## src/rtl/img_sram_pkg.sv

```systemverilog
// Shared image-SRAM types: control bundle, dimension width and unloader FSM states.
package img_sram_pkg;

    localparam int unsigned IMG_DIM_W = 8;
    localparam int unsigned IMG_PIX_W = 8;

    typedef struct packed {
        logic [IMG_DIM_W-1:0] row;
        logic [IMG_DIM_W-1:0] col;
        logic                 write_en;
        logic                 sense_en;
        logic [IMG_PIX_W-1:0] din;
    } img_sram_ctrl_t;

    typedef enum logic [1:0] {
        IDLE,
        ISSUE,
        DRAIN,
        DONE
    } unload_state_e;

endpackage

```

## src/rtl/img_stream_unloader_fifo.sv

```systemverilog
// Small synchronous FIFO; simultaneous push and pop are legal when full or empty.
module pix_skid_fifo #(
    parameter int unsigned DEPTH = 2,
    parameter int unsigned W     = 10
) (
    input  logic                       clk,
    input  logic                       rst,
    input  logic                       push_i,
    input  logic [W-1:0]               din_i,
    input  logic                       pop_i,
    output logic [W-1:0]               dout_o,
    output logic [$clog2(DEPTH+1)-1:0] count_o,
    output logic                       full_o,
    output logic                       empty_o
);

    localparam int unsigned CW = $clog2(DEPTH + 1);
    localparam int unsigned PW = (DEPTH > 1) ? $clog2(DEPTH) : 1;

    logic [W-1:0]  mem_q [DEPTH];
    logic [PW-1:0] wr_ptr_q, wr_ptr_d;
    logic [PW-1:0] rd_ptr_q, rd_ptr_d;
    logic [CW-1:0] count_q, count_d;
    logic          do_push, do_pop;

    assign full_o  = (count_q == CW'(DEPTH));
    assign empty_o = (count_q == '0);
    assign count_o = count_q;
    assign dout_o  = mem_q[rd_ptr_q];

    // A push into a full FIFO only lands if the head leaves on the same edge.
    assign do_pop  = pop_i && !empty_o;
    assign do_push = push_i && (!full_o || do_pop);

    always_comb begin
        wr_ptr_d = wr_ptr_q;
        rd_ptr_d = rd_ptr_q;
        count_d  = count_q;
        if (do_push) begin
            wr_ptr_d = (wr_ptr_q == PW'(DEPTH - 1)) ? '0 : wr_ptr_q + PW'(1);
        end
        if (do_pop) begin
            rd_ptr_d = (rd_ptr_q == PW'(DEPTH - 1)) ? '0 : rd_ptr_q + PW'(1);
        end
        case ({do_push, do_pop})
            2'b10:   count_d = count_q + CW'(1);
            2'b01:   count_d = count_q - CW'(1);
            default: count_d = count_q;
        endcase
    end

    always_ff @(posedge clk or posedge rst) begin
        if (rst) begin
            wr_ptr_q <= '0;
            rd_ptr_q <= '0;
            count_q  <= '0;
            for (int unsigned k = 0; k < DEPTH; k++) begin
                mem_q[k] <= '0;
            end
        end else begin
            wr_ptr_q <= wr_ptr_d;
            rd_ptr_q <= rd_ptr_d;
            count_q  <= count_d;
            if (do_push) begin
                mem_q[wr_ptr_q] <= din_i;
            end
        end
    end

endmodule

```

## src/rtl/img_stream_unloader.sv

```systemverilog
// Streams a finished image out of the image SRAM, row- or column-major, over a
// valid/ready byte stream with credit-based prefetch hiding the SRAM read latency.
module img_stream_unloader
    import img_sram_pkg::*;
#(
    parameter int unsigned FIFO_DEPTH = 2,
    parameter int unsigned PIX_W      = 8
) (
    input  logic                 clk,
    input  logic                 rst,
    input  logic                 start,
    input  logic [IMG_DIM_W-1:0] nrows,
    input  logic [IMG_DIM_W-1:0] ncols,
    input  logic                 transpose_out,
    output logic                 busy,
    output logic                 done,
    input  logic [PIX_W-1:0]     sram_dout_in,
    output img_sram_ctrl_t       sram_ctrl,
    output logic [PIX_W-1:0]     m_data,
    output logic                 m_valid,
    input  logic                 m_ready,
    output logic                 m_eol,
    output logic                 m_last
);

    localparam int unsigned CW = $clog2(FIFO_DEPTH + 1);

    unload_state_e        state_q, state_d;
    logic [IMG_DIM_W-1:0] outer_max_q, outer_max_d;
    logic [IMG_DIM_W-1:0] inner_max_q, inner_max_d;
    logic                 tr_q, tr_d;
    logic [IMG_DIM_W-1:0] o_q, o_d;
    logic [IMG_DIM_W-1:0] i_q, i_d;
    logic [IMG_DIM_W-1:0] row_q, row_d;
    logic [IMG_DIM_W-1:0] col_q, col_d;
    logic                 pipe_v_q, pipe_eol_q, pipe_last_q;

    logic [PIX_W+1:0]     fifo_dout;
    logic [CW-1:0]        fifo_count;
    logic                 fifo_full, fifo_empty;
    logic                 pop, issue, can_issue;
    logic                 inner_end, outer_end, final_addr;
    logic [CW:0]          credit;
    logic [IMG_DIM_W-1:0] cur_row, cur_col;

    assign m_valid = !fifo_empty;
    assign m_data  = fifo_dout[PIX_W-1:0];
    assign m_eol   = fifo_dout[PIX_W];
    assign m_last  = fifo_dout[PIX_W+1];
    assign pop     = m_valid && m_ready;

    // Entries held + read in flight - entry leaving this edge must stay below depth.
    assign credit     = (CW+1)'(fifo_count) + (CW+1)'(pipe_v_q) - (CW+1)'(pop);
    assign can_issue  = (credit < (CW+1)'(FIFO_DEPTH));
    assign inner_end  = (i_q == inner_max_q);
    assign outer_end  = (o_q == outer_max_q);
    assign final_addr = inner_end && outer_end;
    assign cur_row    = tr_q ? i_q : o_q;
    assign cur_col    = tr_q ? o_q : i_q;

    always_ff @(posedge clk or posedge rst) begin
        if (rst) begin
            state_q <= IDLE;
        end else begin
            state_q <= state_d;
        end
    end

    always_comb begin
        state_d = state_q;
        case (state_q)
            IDLE:    if (start) state_d = (nrows == '0 || ncols == '0) ? DONE : ISSUE;
            ISSUE:   if (issue && final_addr) state_d = DRAIN;
            DRAIN:   if (pop && m_last) state_d = DONE;
            DONE:    state_d = IDLE;
            default: state_d = IDLE;
        endcase
    end

    always_comb begin
        busy  = (state_q == ISSUE) || (state_q == DRAIN);
        done  = (state_q == DONE);
        issue = (state_q == ISSUE) && can_issue;
    end

    always_comb begin
        outer_max_d = outer_max_q;
        inner_max_d = inner_max_q;
        tr_d        = tr_q;
        o_d         = o_q;
        i_d         = i_q;
        row_d       = row_q;
        col_d       = col_q;
        if (state_q == IDLE && start) begin
            tr_d        = transpose_out;
            outer_max_d = (transpose_out ? ncols : nrows) - IMG_DIM_W'(1);
            inner_max_d = (transpose_out ? nrows : ncols) - IMG_DIM_W'(1);
            o_d         = '0;
            i_d         = '0;
        end
        if (issue) begin
            row_d = cur_row;
            col_d = cur_col;
            if (inner_end) begin
                i_d = '0;
                o_d = o_q + IMG_DIM_W'(1);
            end else begin
                i_d = i_q + IMG_DIM_W'(1);
            end
        end
    end

    always_ff @(posedge clk or posedge rst) begin
        if (rst) begin
            outer_max_q <= '0;
            inner_max_q <= '0;
            tr_q        <= 1'b0;
            o_q         <= '0;
            i_q         <= '0;
            row_q       <= '0;
            col_q       <= '0;
            pipe_v_q    <= 1'b0;
            pipe_eol_q  <= 1'b0;
            pipe_last_q <= 1'b0;
        end else begin
            outer_max_q <= outer_max_d;
            inner_max_q <= inner_max_d;
            tr_q        <= tr_d;
            o_q         <= o_d;
            i_q         <= i_d;
            row_q       <= row_d;
            col_q       <= col_d;
            pipe_v_q    <= issue;
            pipe_eol_q  <= issue && inner_end;
            pipe_last_q <= issue && final_addr;
        end
    end

    // Address is live in the issue cycle and held afterwards.
    always_comb begin
        sram_ctrl          = '0;
        sram_ctrl.row      = issue ? cur_row : row_q;
        sram_ctrl.col      = issue ? cur_col : col_q;
        sram_ctrl.write_en = 1'b0;
        sram_ctrl.sense_en = 1'b0;
        sram_ctrl.din      = '0;
    end

    pix_skid_fifo #(
        .DEPTH (FIFO_DEPTH),
        .W     (PIX_W + 2)
    ) u_fifo (
        .clk     (clk),
        .rst     (rst),
        .push_i  (pipe_v_q),
        .din_i   ({pipe_last_q, pipe_eol_q, sram_dout_in}),
        .pop_i   (pop),
        .dout_o  (fifo_dout),
        .count_o (fifo_count),
        .full_o  (fifo_full),
        .empty_o (fifo_empty)
    );

endmodule

```

## config.mk

```make
export PLATFORM = asap7
export DESIGN_NAME = img_stream_unloader
export DESIGN_NICKNAME = d
export VERILOG_FILES = /design/src/rtl/img_sram_pkg.sv /design/src/rtl/img_stream_unloader_fifo.sv /design/src/rtl/img_stream_unloader.sv
export SDC_FILE = /design/constraint.sdc
export NUM_CORES = 1
export LEC_CHECK = 0
export BUFFER_PORTS_ARGS = -buffer_cell BUFx2_ASAP7_75t_R
export CORE_ASPECT_RATIO = 0.7
export CORE_MARGIN = 1
export CORE_UTILIZATION = 45
export CORNER = BC
export CTS_BUF_LIST = BUFx4_ASAP7_75t_R
export DETAILED_ROUTE_END_ITERATION = 6
export GPL_ROUTABILITY_DRIVEN = 0
export PLACE_DENSITY = 0.75
export SYNTH_ARGS = -nofsm -noshare
export SYNTH_HDL_FRONTEND = slang
export SYNTH_HIERARCHICAL = 1
export SYNTH_MINIMUM_KEEP_SIZE = 0
export SYNTH_SLANG_ARGS = --single-unit
```

## constraint.sdc

```tcl
# times in ps, capacitances in fF
create_clock -name clk -period 400 [get_ports clk]
set_clock_uncertainty 15 [all_clocks]
set_input_delay 80 -clock clk [delete_from_list [all_inputs] [get_ports clk]]
set_output_delay 80 -clock clk [all_outputs]
set_load 0.5 [all_outputs]
```

==> impl_metrics.ini, run 1 <==
[run_status]
status = completed

[cts]
cts_buffers = 9
cts_root_buffer = BUFx4
clock_sinks = 78
clk_path_buf_depth = 2
ctsHtreeMaxLevel = 3
hold_buffers = 0
cts_setup_buffers = 0
clk_latency_ps = 47
cts_tree = built
path_clk_slew_ps = 18
cts.repair.resized = 0

[floorplanning]
io_pins = 68
die_h_um = 12.49
core_sq_um = 153.5
fp.dieArea_sq_um = 212.3
die_x_um = 16.99
fp-row-count = 38
start_util_pct = 46.12

[routing]
avgRoutedWirePerCell_um = 1.848
dr_total_vias = 4832
dr.first_iter.drc_count = 90
ant_nets = 0
viasPerCell = 6.787
drc = 0
wl_mm = 1.316
dr.pass1.iters = 3

[setup_path]
worst-r2r-setup-slack_ps = 131
cpPeakStageDelay_ps = 62
r2r_start = u_fifo/count_o[0]
end_kind = output port
critPathKind = reg -> out
crit_required_ps = 305
r2r_end = i_q[7]
worstPathArrival_ps = 296
crit_chain = AND2x2, INVx2, AND4x1, XNOR2x2, NAND2x1, BUFx6f, NAND2x1, OA21x2, BUFx2
cp-endpoint = sram_ctrl[10]
crit_start = u_fifo/count_o[0]
critical-path-top-delay-family = simple AND/OR/NAND/NOR gates
worstPathMaxFanout = 41
path_buf_inv = 3
start_kind = flop
reg2regPathDepth = 7
critical_path.most_common_cell = NAND2x1
cpMaxStageDelayCell = DFFASRHQNx1
cp_num_cells = 9

[timing]
tightest_slew_ps = 156.7
slew_headroom_pct = 51.04
period_share_pct = 97.82
fmax_mhz = 2556
setup_viol = 0
fin_crit_ps = 391.3
drv_slew = 0
rsz0062_at_grt = false
final_hold_viol_count = 0
fin_tns_setup_ps = 0

[placed_design]
dp_hpwl_mm = 1.004
dpl.cell_count = 697
portBuffers = 57

[layout]
seq_area_sq_um = 29.57
diodes = 0
layout.nets = 661
areaGrowthSynthToFinish_pct = 12.15
fill_cells = 796
fin_cells = 712
multiInputGateArea_sq_um = 35.31
drive_above_1_share_pct = 36.01

[yosys]
synthCells = 513
ys_warn_count = 33
avgSynthCellArea_sq_um = 0.1380
syn-cell-area_sq_um = 70.79

[power_and_ir_drop]
p_leak_nw = 40.57
irDropWorstVdd_mv = 5.547
powerDensity_nw_per_um2 = 21190

[global_routing]
grt_max_degree = 55
grt-ovfl-total = 0
grt_use_m2_pct = 19.84
grt_pass1_wl_mm = 2.151
grt-busiest-layer = M2
grt_use_m4_pct = 2.374
m3_usage_pct = 14.41
grt_usage_pct = 7.800
grt_pass1_vias = 4492

[worst_hold_path]
hold_path_class = reg -> reg
hold_start = outer_max_q[1]

[job]
maxCapViolations = 0
==> stage by stage <==
stage                     hold slack (ps)  power [mW]  util, %  worst slack [ps]  cell area [sq um]
after CTS                           28.45       1.689    51.73             20.08              79.39
after floorplan                     25.39       1.363        -             78.28              74.50
final                               28.07       1.682    51.73             8.706              79.39
after detailed placement            28.35       1.525    50.85             73.29              78.03
after global placement              26.96       1.510    50.85             76.81              78.03
after global routing                29.50       1.747    51.73             2.688              79.39
==> per-layer routing <==
metal	wire length [um]	part of all wire [%]
M2	543	41
M3	600	46
M4	134	10
M5	37	2.8
M6	0	0
M7	0	0
==> registers in the layout (all words and copies together), names as in the netlist <==
signal and cells:
pipe_eol_q 1, inner_max_q 8, o_q 8, outer_max_q 8, pipe_v_q 1, u_fifo/wr_ptr_q 1
row_q 8, col_q 8, u_fifo/rd_ptr_q 1, u_fifo/mem_q 20, i_q 8, tr_q 1
state_q 2, u_fifo/count_o 2, pipe_last_q 1
==> worst min-delay path by stage <==
stage | slack [ps] | to | cells past startpoint
after floorplan | 25 | outer_max_q[1] | 1
after global placement | 27 | outer_max_q[1] | 1
after detailed placement | 28 | outer_max_q[1] | 1
after CTS | 28 | outer_max_q[1] | 1
after global routing | 29 | u_fifo/mem_q[14] | 2
final | 28 | outer_max_q[1] | 1
==> cell usage in the layout (no fill, tap or decap), types with 4 or more instances in the layout <==
cell type / n
TIELOx1: 10
AND3x1: 10
INVx2: 7
OR2x2: 9
OA21x2: 69
NAND2x1: 67
BUFx3: 4
OA211x2: 7
XNOR2x2: 26
XOR2x2: 4
OR4x1: 7
BUFx2: 57
AND4x1: 5
DFFASRHQNx1: 78
INVx1: 46
OR3x1: 16
TIEHIx1: 78
BUFx4: 10
AO22x1: 6
NOR2x1: 13
AND2x2: 18
XNOR2x1: 5
AO21x1: 52
==> cell type report <==
cell class                 instances  area share, %
clock inverter                     5         0.4224
clock buffer                      10          1.286
multi-input combinational        341          44.48
timing repair buffer              62          5.859
tie                               88          4.848
sequential                        78          37.25
inverter                          52          3.067
tap                               76          2.792
==> power breakdown <==
group	total, mW	switching, mW	internal (mW)
Clock	0.166	0.101	0.0648
Sequential	0.570	0.112	0.459
Combinational	0.946	0.412	0.534
Total	1.68	0.624	1.06
Power figures use the tool's default switching activity.
==> run 2, diff against run 1 <==
clock period = 505 ps   (was 400 ps; I/O delays follow)
==> run 2 against run 1 <==
  * Sequential share of layout area fell by 0.089 points
  * Critical path depth unchanged
  * Cell count decreased by 0.28%
  * Clock-buffer cell count fell by 1
  * Total power decreased by 19%
  * Cell area up 0.24%
  * Register-to-register slack gained 72 ps
  * Sequential cell count stayed put
  * Die area unchanged
  * First-iteration DRC count up 37%
  * Worst setup slack improved by 58 ps
  * Sequential power is 17% lower
  * Critical path type unchanged
  * Critical endpoint is now sram_ctrl[24]
  * Largest power group unchanged
==> impl_metrics.ini, run 2 (synthesis results as in run 1) <==
[run_status]
status = completed

[timing]
fmax_mhz = 2280
setup_viol = 0
slew_headroom_pct = 33.27
fin_tns_setup_ps = 0
drv_slew = 0
fin_hold_ws_ps = 26.80
period_share_pct = 86.87
rsz0062_at_grt = false
timing.final.ws_setup_ps = 66.32
fin_crit_ps = 438.7
tightest_slew_ps = 213.6
final_hold_viol_count = 0

[power_and_ir_drop]
p_switching_mw = 0.5098
p_sw_share_pct = 37.64
p_total_mw = 1.354
p_comb_share_pct = 54.2
p_clk_share_pct = 10.9
powerDensity_nw_per_um2 = 17020
p_int_mw = 0.8446
p_leak_nw = 40.60
irDropWorstVdd_mv = 4.738
seqPwrFrac_pct = 35.0

[cts]
ctsHtreeMaxLevel = 3
clk_latency_ps = 49
cts_root_buffer = BUFx4
cts.repair.resized = 0
cts_buffers = 9
hold_buffers = 0
path_clk_slew_ps = 19
clock_sinks = 78
cts_tree = built
clk_path_buf_depth = 2
cts_setup_buffers = 0

[placed_design]
dpl_worst_slack_ps = 105.8
portBuffers = 57
postPlaceCellArea_sq_um = 77.77
dp_hpwl_um = 996.1
dpl.cell_count = 694

[job]
maxCapViolations = 0

[layout]
design_area_sq_um = 79.58
layout.nets = 658
regMostFlops = u_fifo/mem_q
areaGrowthSynthToFinish_pct = 12.42
diodes = 0
finalCoreUtilization_pct = 51.85
final_cell_mix = 78 x DFFASRHQNx1, 78 x TIEHIx1, 69 x OA21x2
fin_cells = 710
drive_above_1_share_pct = 35.80
largest_register_ff_count = 20

[global_routing]
grt_pass1_vias = 4500
grt_max_degree = 55
grt_pass1_wl_mm = 2.170
grt-ovfl-total = 0
grt_usage_pct = 7.892

[setup_path]
critPathKind = reg -> out
start_kind = flop
crit_required_ps = 389
end_kind = output port
worstPathMaxFanout = 27
worstPathArrival_ps = 323

[routing]
avgRoutedWirePerCell_um = 1.862
dr_total_vias = 4855
dr.pass1.iters = 4
viasPerCell = 6.838
ant_nets = 0
dr.first_iter.drc_count = 123
wl_mm = 1.322
drc = 0

[floorplanning]
die_x_um = 16.99
fp.dieArea_sq_um = 212.3
core_sq_um = 153.5
fp-row-count = 38
start_util_pct = 46.12
io_pins = 68
die_h_um = 12.49

[worst_hold_path]
hold_path_class = reg -> reg
==> run 2: worst max-delay path: stages, from the launching register on <==
cell and delay, ps:
DFFASRHQNx1 63, AND2x2 28, INVx2 8, AND4x1 28
XNOR2x2 28, NAND2x1 38, BUFx6f 32, NAND2x1 10
OA21x2 15, BUFx2 13
==> run 2: worst paths after layout <==
check | slack (ps) | from | endpoint | cells after the start
setup / recovery | 66 | u_fifo/count_o[0] | sram_ctrl[24] | 9
hold / removal | 27 | outer_max_q[1] | outer_max_q[1] | 1
setup reg to reg | 203 | u_fifo/count_o[0] | i_q[7] | 8
hold reg to reg | 27 | outer_max_q[1] | outer_max_q[1] | 1
max in group asynchronous | 369 | rst | col_q[2] | 3
min in group asynchronous | 64 | rst | outer_max_q[6] | 3
==> run 2: area by class of cell <==
type | instances | area, sq um
Inverter | 52 | 2.435
Tap cell | 76 | 2.216
Tie cell | 88 | 3.849
Timing Repair Buffer | 59 | 4.389
Fill cell | 780 | 73.89
Clock buffer | 9 | 0.9185
Sequential cell | 78 | 29.57
Multi-Input combinational cell | 341 | 35.31
Clock inverter | 7 | 0.8894
==> run 2: power by group through the flow <==
stage / Sequential [mW] / Combinational [mW] / Clock [mW]
after global placement: 0.478 / 0.723 / 0
after global routing: 0.481 / 0.770 / 0.156
after floorplan: 0.430 / 0.650 / 0
after detailed placement: 0.478 / 0.736 / 0
after CTS: 0.473 / 0.738 / 0.149
final: 0.474 / 0.734 / 0.147
==> run 2: per-layer routing <==
metal / vias to the layer above / wire length (um) / track usage (%)
M3: 286 / 591 / 14.08
M7: - / 0 / 0
M1: 1830 / - / -
M6: 0 / 0 / 0
M2: 2696 / 544 / 19.87
M5: 0 / 42 / 2.012
M4: 43 / 143 / 2.973
==> run 3, diff against run 2 <==
CORE_MARGIN = 0.5   (was 1)
SYNTH_HIERARCHICAL = unset   (was 1)
SYNTH_MINIMUM_KEEP_SIZE = unset   (was 0)
==> run 3 against run 2 <==
  * Sequential share of layout area is 1.0 points higher
  * Die area decreased by 15%
  * Largest cell class unchanged
  * Hold slack better by 4.3 ps
  * Critical path depth fell by 1
  * Critical endpoint is now sram_ctrl[14]
==> impl_metrics.ini, run 3 <==
[run_status]
status = completed

[power_and_ir_drop]
irDropWorstVdd_mv = 3.842
p_leak_nw = 38.45
p_int_mw = 0.7585
p_clk_share_pct = 10.8
seqPwrFrac_pct = 38.3
p_comb_share_pct = 50.9
powerDensity_nw_per_um2 = 15640
p_switching_mw = 0.4521
p_sw_share_pct = 37.34

[layout]
diodes = 0
regMostFlops = u_fifo.mem_q
final_cell_mix = 78 x DFFASRHQNx1, 78 x TIEHIx1, 58 x NAND2x1
areaGrowthSynthToFinish_pct = 11.65
multiInputGateArea_sq_um = 33.64
seq_area_sq_um = 29.57
drive_above_1_share_pct = 34.57
layout.nets = 644
fill_cells = 771
largest_register_ff_count = 20

[floorplanning]
die_x_um = 15.84
fp-row-count = 38
start_util_pct = 45.68
io_pins = 68
die_h_um = 11.39
core_sq_um = 151.8
fp.dieArea_sq_um = 180.3

[global_routing]
grt_pass1_vias = 4322
grt-ovfl-total = 0
grt_usage_pct = 8.877
grt_max_degree = 79
grt_pass1_wl_mm = 2.051

[cts]
cts_root_buffer = BUFx4
clk_latency_ps = 48
cts_tree = built
cts_buffers = 9
clk_path_buf_depth = 2
ctsHtreeMaxLevel = 3
cts_setup_buffers = 0
cts.repair.resized = 0
hold_buffers = 0
path_clk_slew_ps = 17
clock_sinks = 78

[timing]
period_share_pct = 79.33
fmax_mhz = 2496
setup_viol = 0
timing.final.ws_setup_ps = 104.4
tightest_slew_ps = 286.4
drv_slew = 0
rsz0062_at_grt = false
slew_headroom_pct = 10.49
fin_crit_ps = 400.6
fin_tns_setup_ps = 0
final_hold_viol_count = 0

[placed_design]
dp_hpwl_um = 934.2
portBuffers = 57
dpl_worst_slack_ps = 108.0

[setup_path]
crit_required_ps = 389
worstPathArrival_ps = 285
critPathKind = in -> out
end_kind = output port
r2r_start = i_q[0]
start_kind = primary input
crit_start = m_ready
worstPathMaxFanout = 18

[yosys]
avgSynthCellArea_sq_um = 0.1390
ys_seq_elements = 78
synth_seq_area_share_pct = 42.64
synth_most_common_cell = DFFASRHQNx1
async_reset_ff_share_pct = 100.0
synthCells = 499
synth_top_cell_by_area = DFFASRHQNx1
synth_top_area_share_pct = 42.64
synth.top_cells.by_area = DFFASRHQNx1 43%, NAND2x1 7.3%, OA21x2 6.2%
synth_ff_type = DFFASRHQNx1
syn-cell-area_sq_um = 69.34
synth_commonest_cells = 78 x DFFASRHQNx1, 58 x NAND2x1, 57 x INVx1, 45 x AO21x1, 42 x OA21x2
ys_warn_count = 1
yosysUniqueCellTypes = 38

[job]
maxCapViolations = 0

[routing]
dr.first_iter.drc_count = 145
wl_mm = 1.253
drc = 0
dr.pass1.iters = 4
avgRoutedWirePerCell_um = 1.803
ant_nets = 0
viasPerCell = 6.886
dr_total_vias = 4786

[worst_hold_path]
hold_start = inner_max_q[1]
hold_path_class = reg -> reg
[run 3: logic make-up (layout without fill, tap and decap cells)]
logic type / Yosys count / count (layout) / share of synthesized area [%]
and+or+nand+nor: 151 / 151 / 19.64
other: 2 / 88 / 0.1262
AOI/OAI and AO/OA: 139 / 139 / 21.36
buffers and inverters: 97 / 131 / 8.726
xor gates and xnor gates: 32 / 32 / 7.506
DFF: 78 / 78 / 42.64
[run 3: final timing paths]
kind | slack, ps | endpoint | cells after the start
max in group asynchronous | 320 | i_q[5] | 2
worst min-delay path | 31 | inner_max_q[1] | 1
worst min register to register | 31 | inner_max_q[1] | 1
min in group asynchronous | 84 | row_q[0] | 2
worst max register to register | 230 | o_q[3] | 5
worst max-delay path | 104 | sram_ctrl[14] | 8
[run 3: per-layer routing]
layer | up-vias | wire length, um | GRT usage [%]
M7 | - | 0 | 0
M3 | 348 | 564 | 15.85
M2 | 2608 | 523 | 23.17
M6 | 0 | 0 | 0
M1 | 1783 | - | -
M4 | 47 | 133 | 2.146
M5 | 0 | 31 | 2.739
[run 3: power groups by stage]
stage	logic [mW]	registers, mW	clock network [mW]
after floorplan	0.576	0.413	0
after global placement	0.609	0.467	0
after detailed placement	0.616	0.470	0
after CTS	0.618	0.464	0.132
after global routing	0.647	0.471	0.139
final	0.617	0.464	0.130
[run 3: worst max-delay path, cell delays in order]
cell     delay, ps
BUFx2           18
OA21x2          22
AO21x2          22
NAND2x2         26
INVx3           22
OA211x2         34
AO21x2          20
BUFx2           14
[run 3: layout make-up]
cell class / instances / share of cell area [%]
inverter: 59 / 3.409
tap: 76 / 2.863
sequential: 78 / 38.19
timing repair buffer: 57 / 5.367
multi-input combinational: 322 / 43.45
clock inverter: 5 / 0.4331
clock buffer: 10 / 1.318
tie: 88 / 4.972
[run 3: per-stage QoR]
step / cell area (sq um) / total power, mW / std cells / hold WS [ps] / util, %
5_1_grt: 77.42 / 1.257 / 695 / 32.00 / 51.00
3_3_place_gp: 76.06 / 1.076 / 680 / 30.24 / 50.11
3_5_place_dp: 76.06 / 1.085 / 680 / 30.88 / 50.11
4_1_cts: 77.42 / 1.214 / 695 / 31.01 / 51.00
6_report: 77.42 / 1.211 / 695 / 31.15 / 51.00
2_1_floorplan: 73.10 / 0.9888 / 585 / 28.14 / -
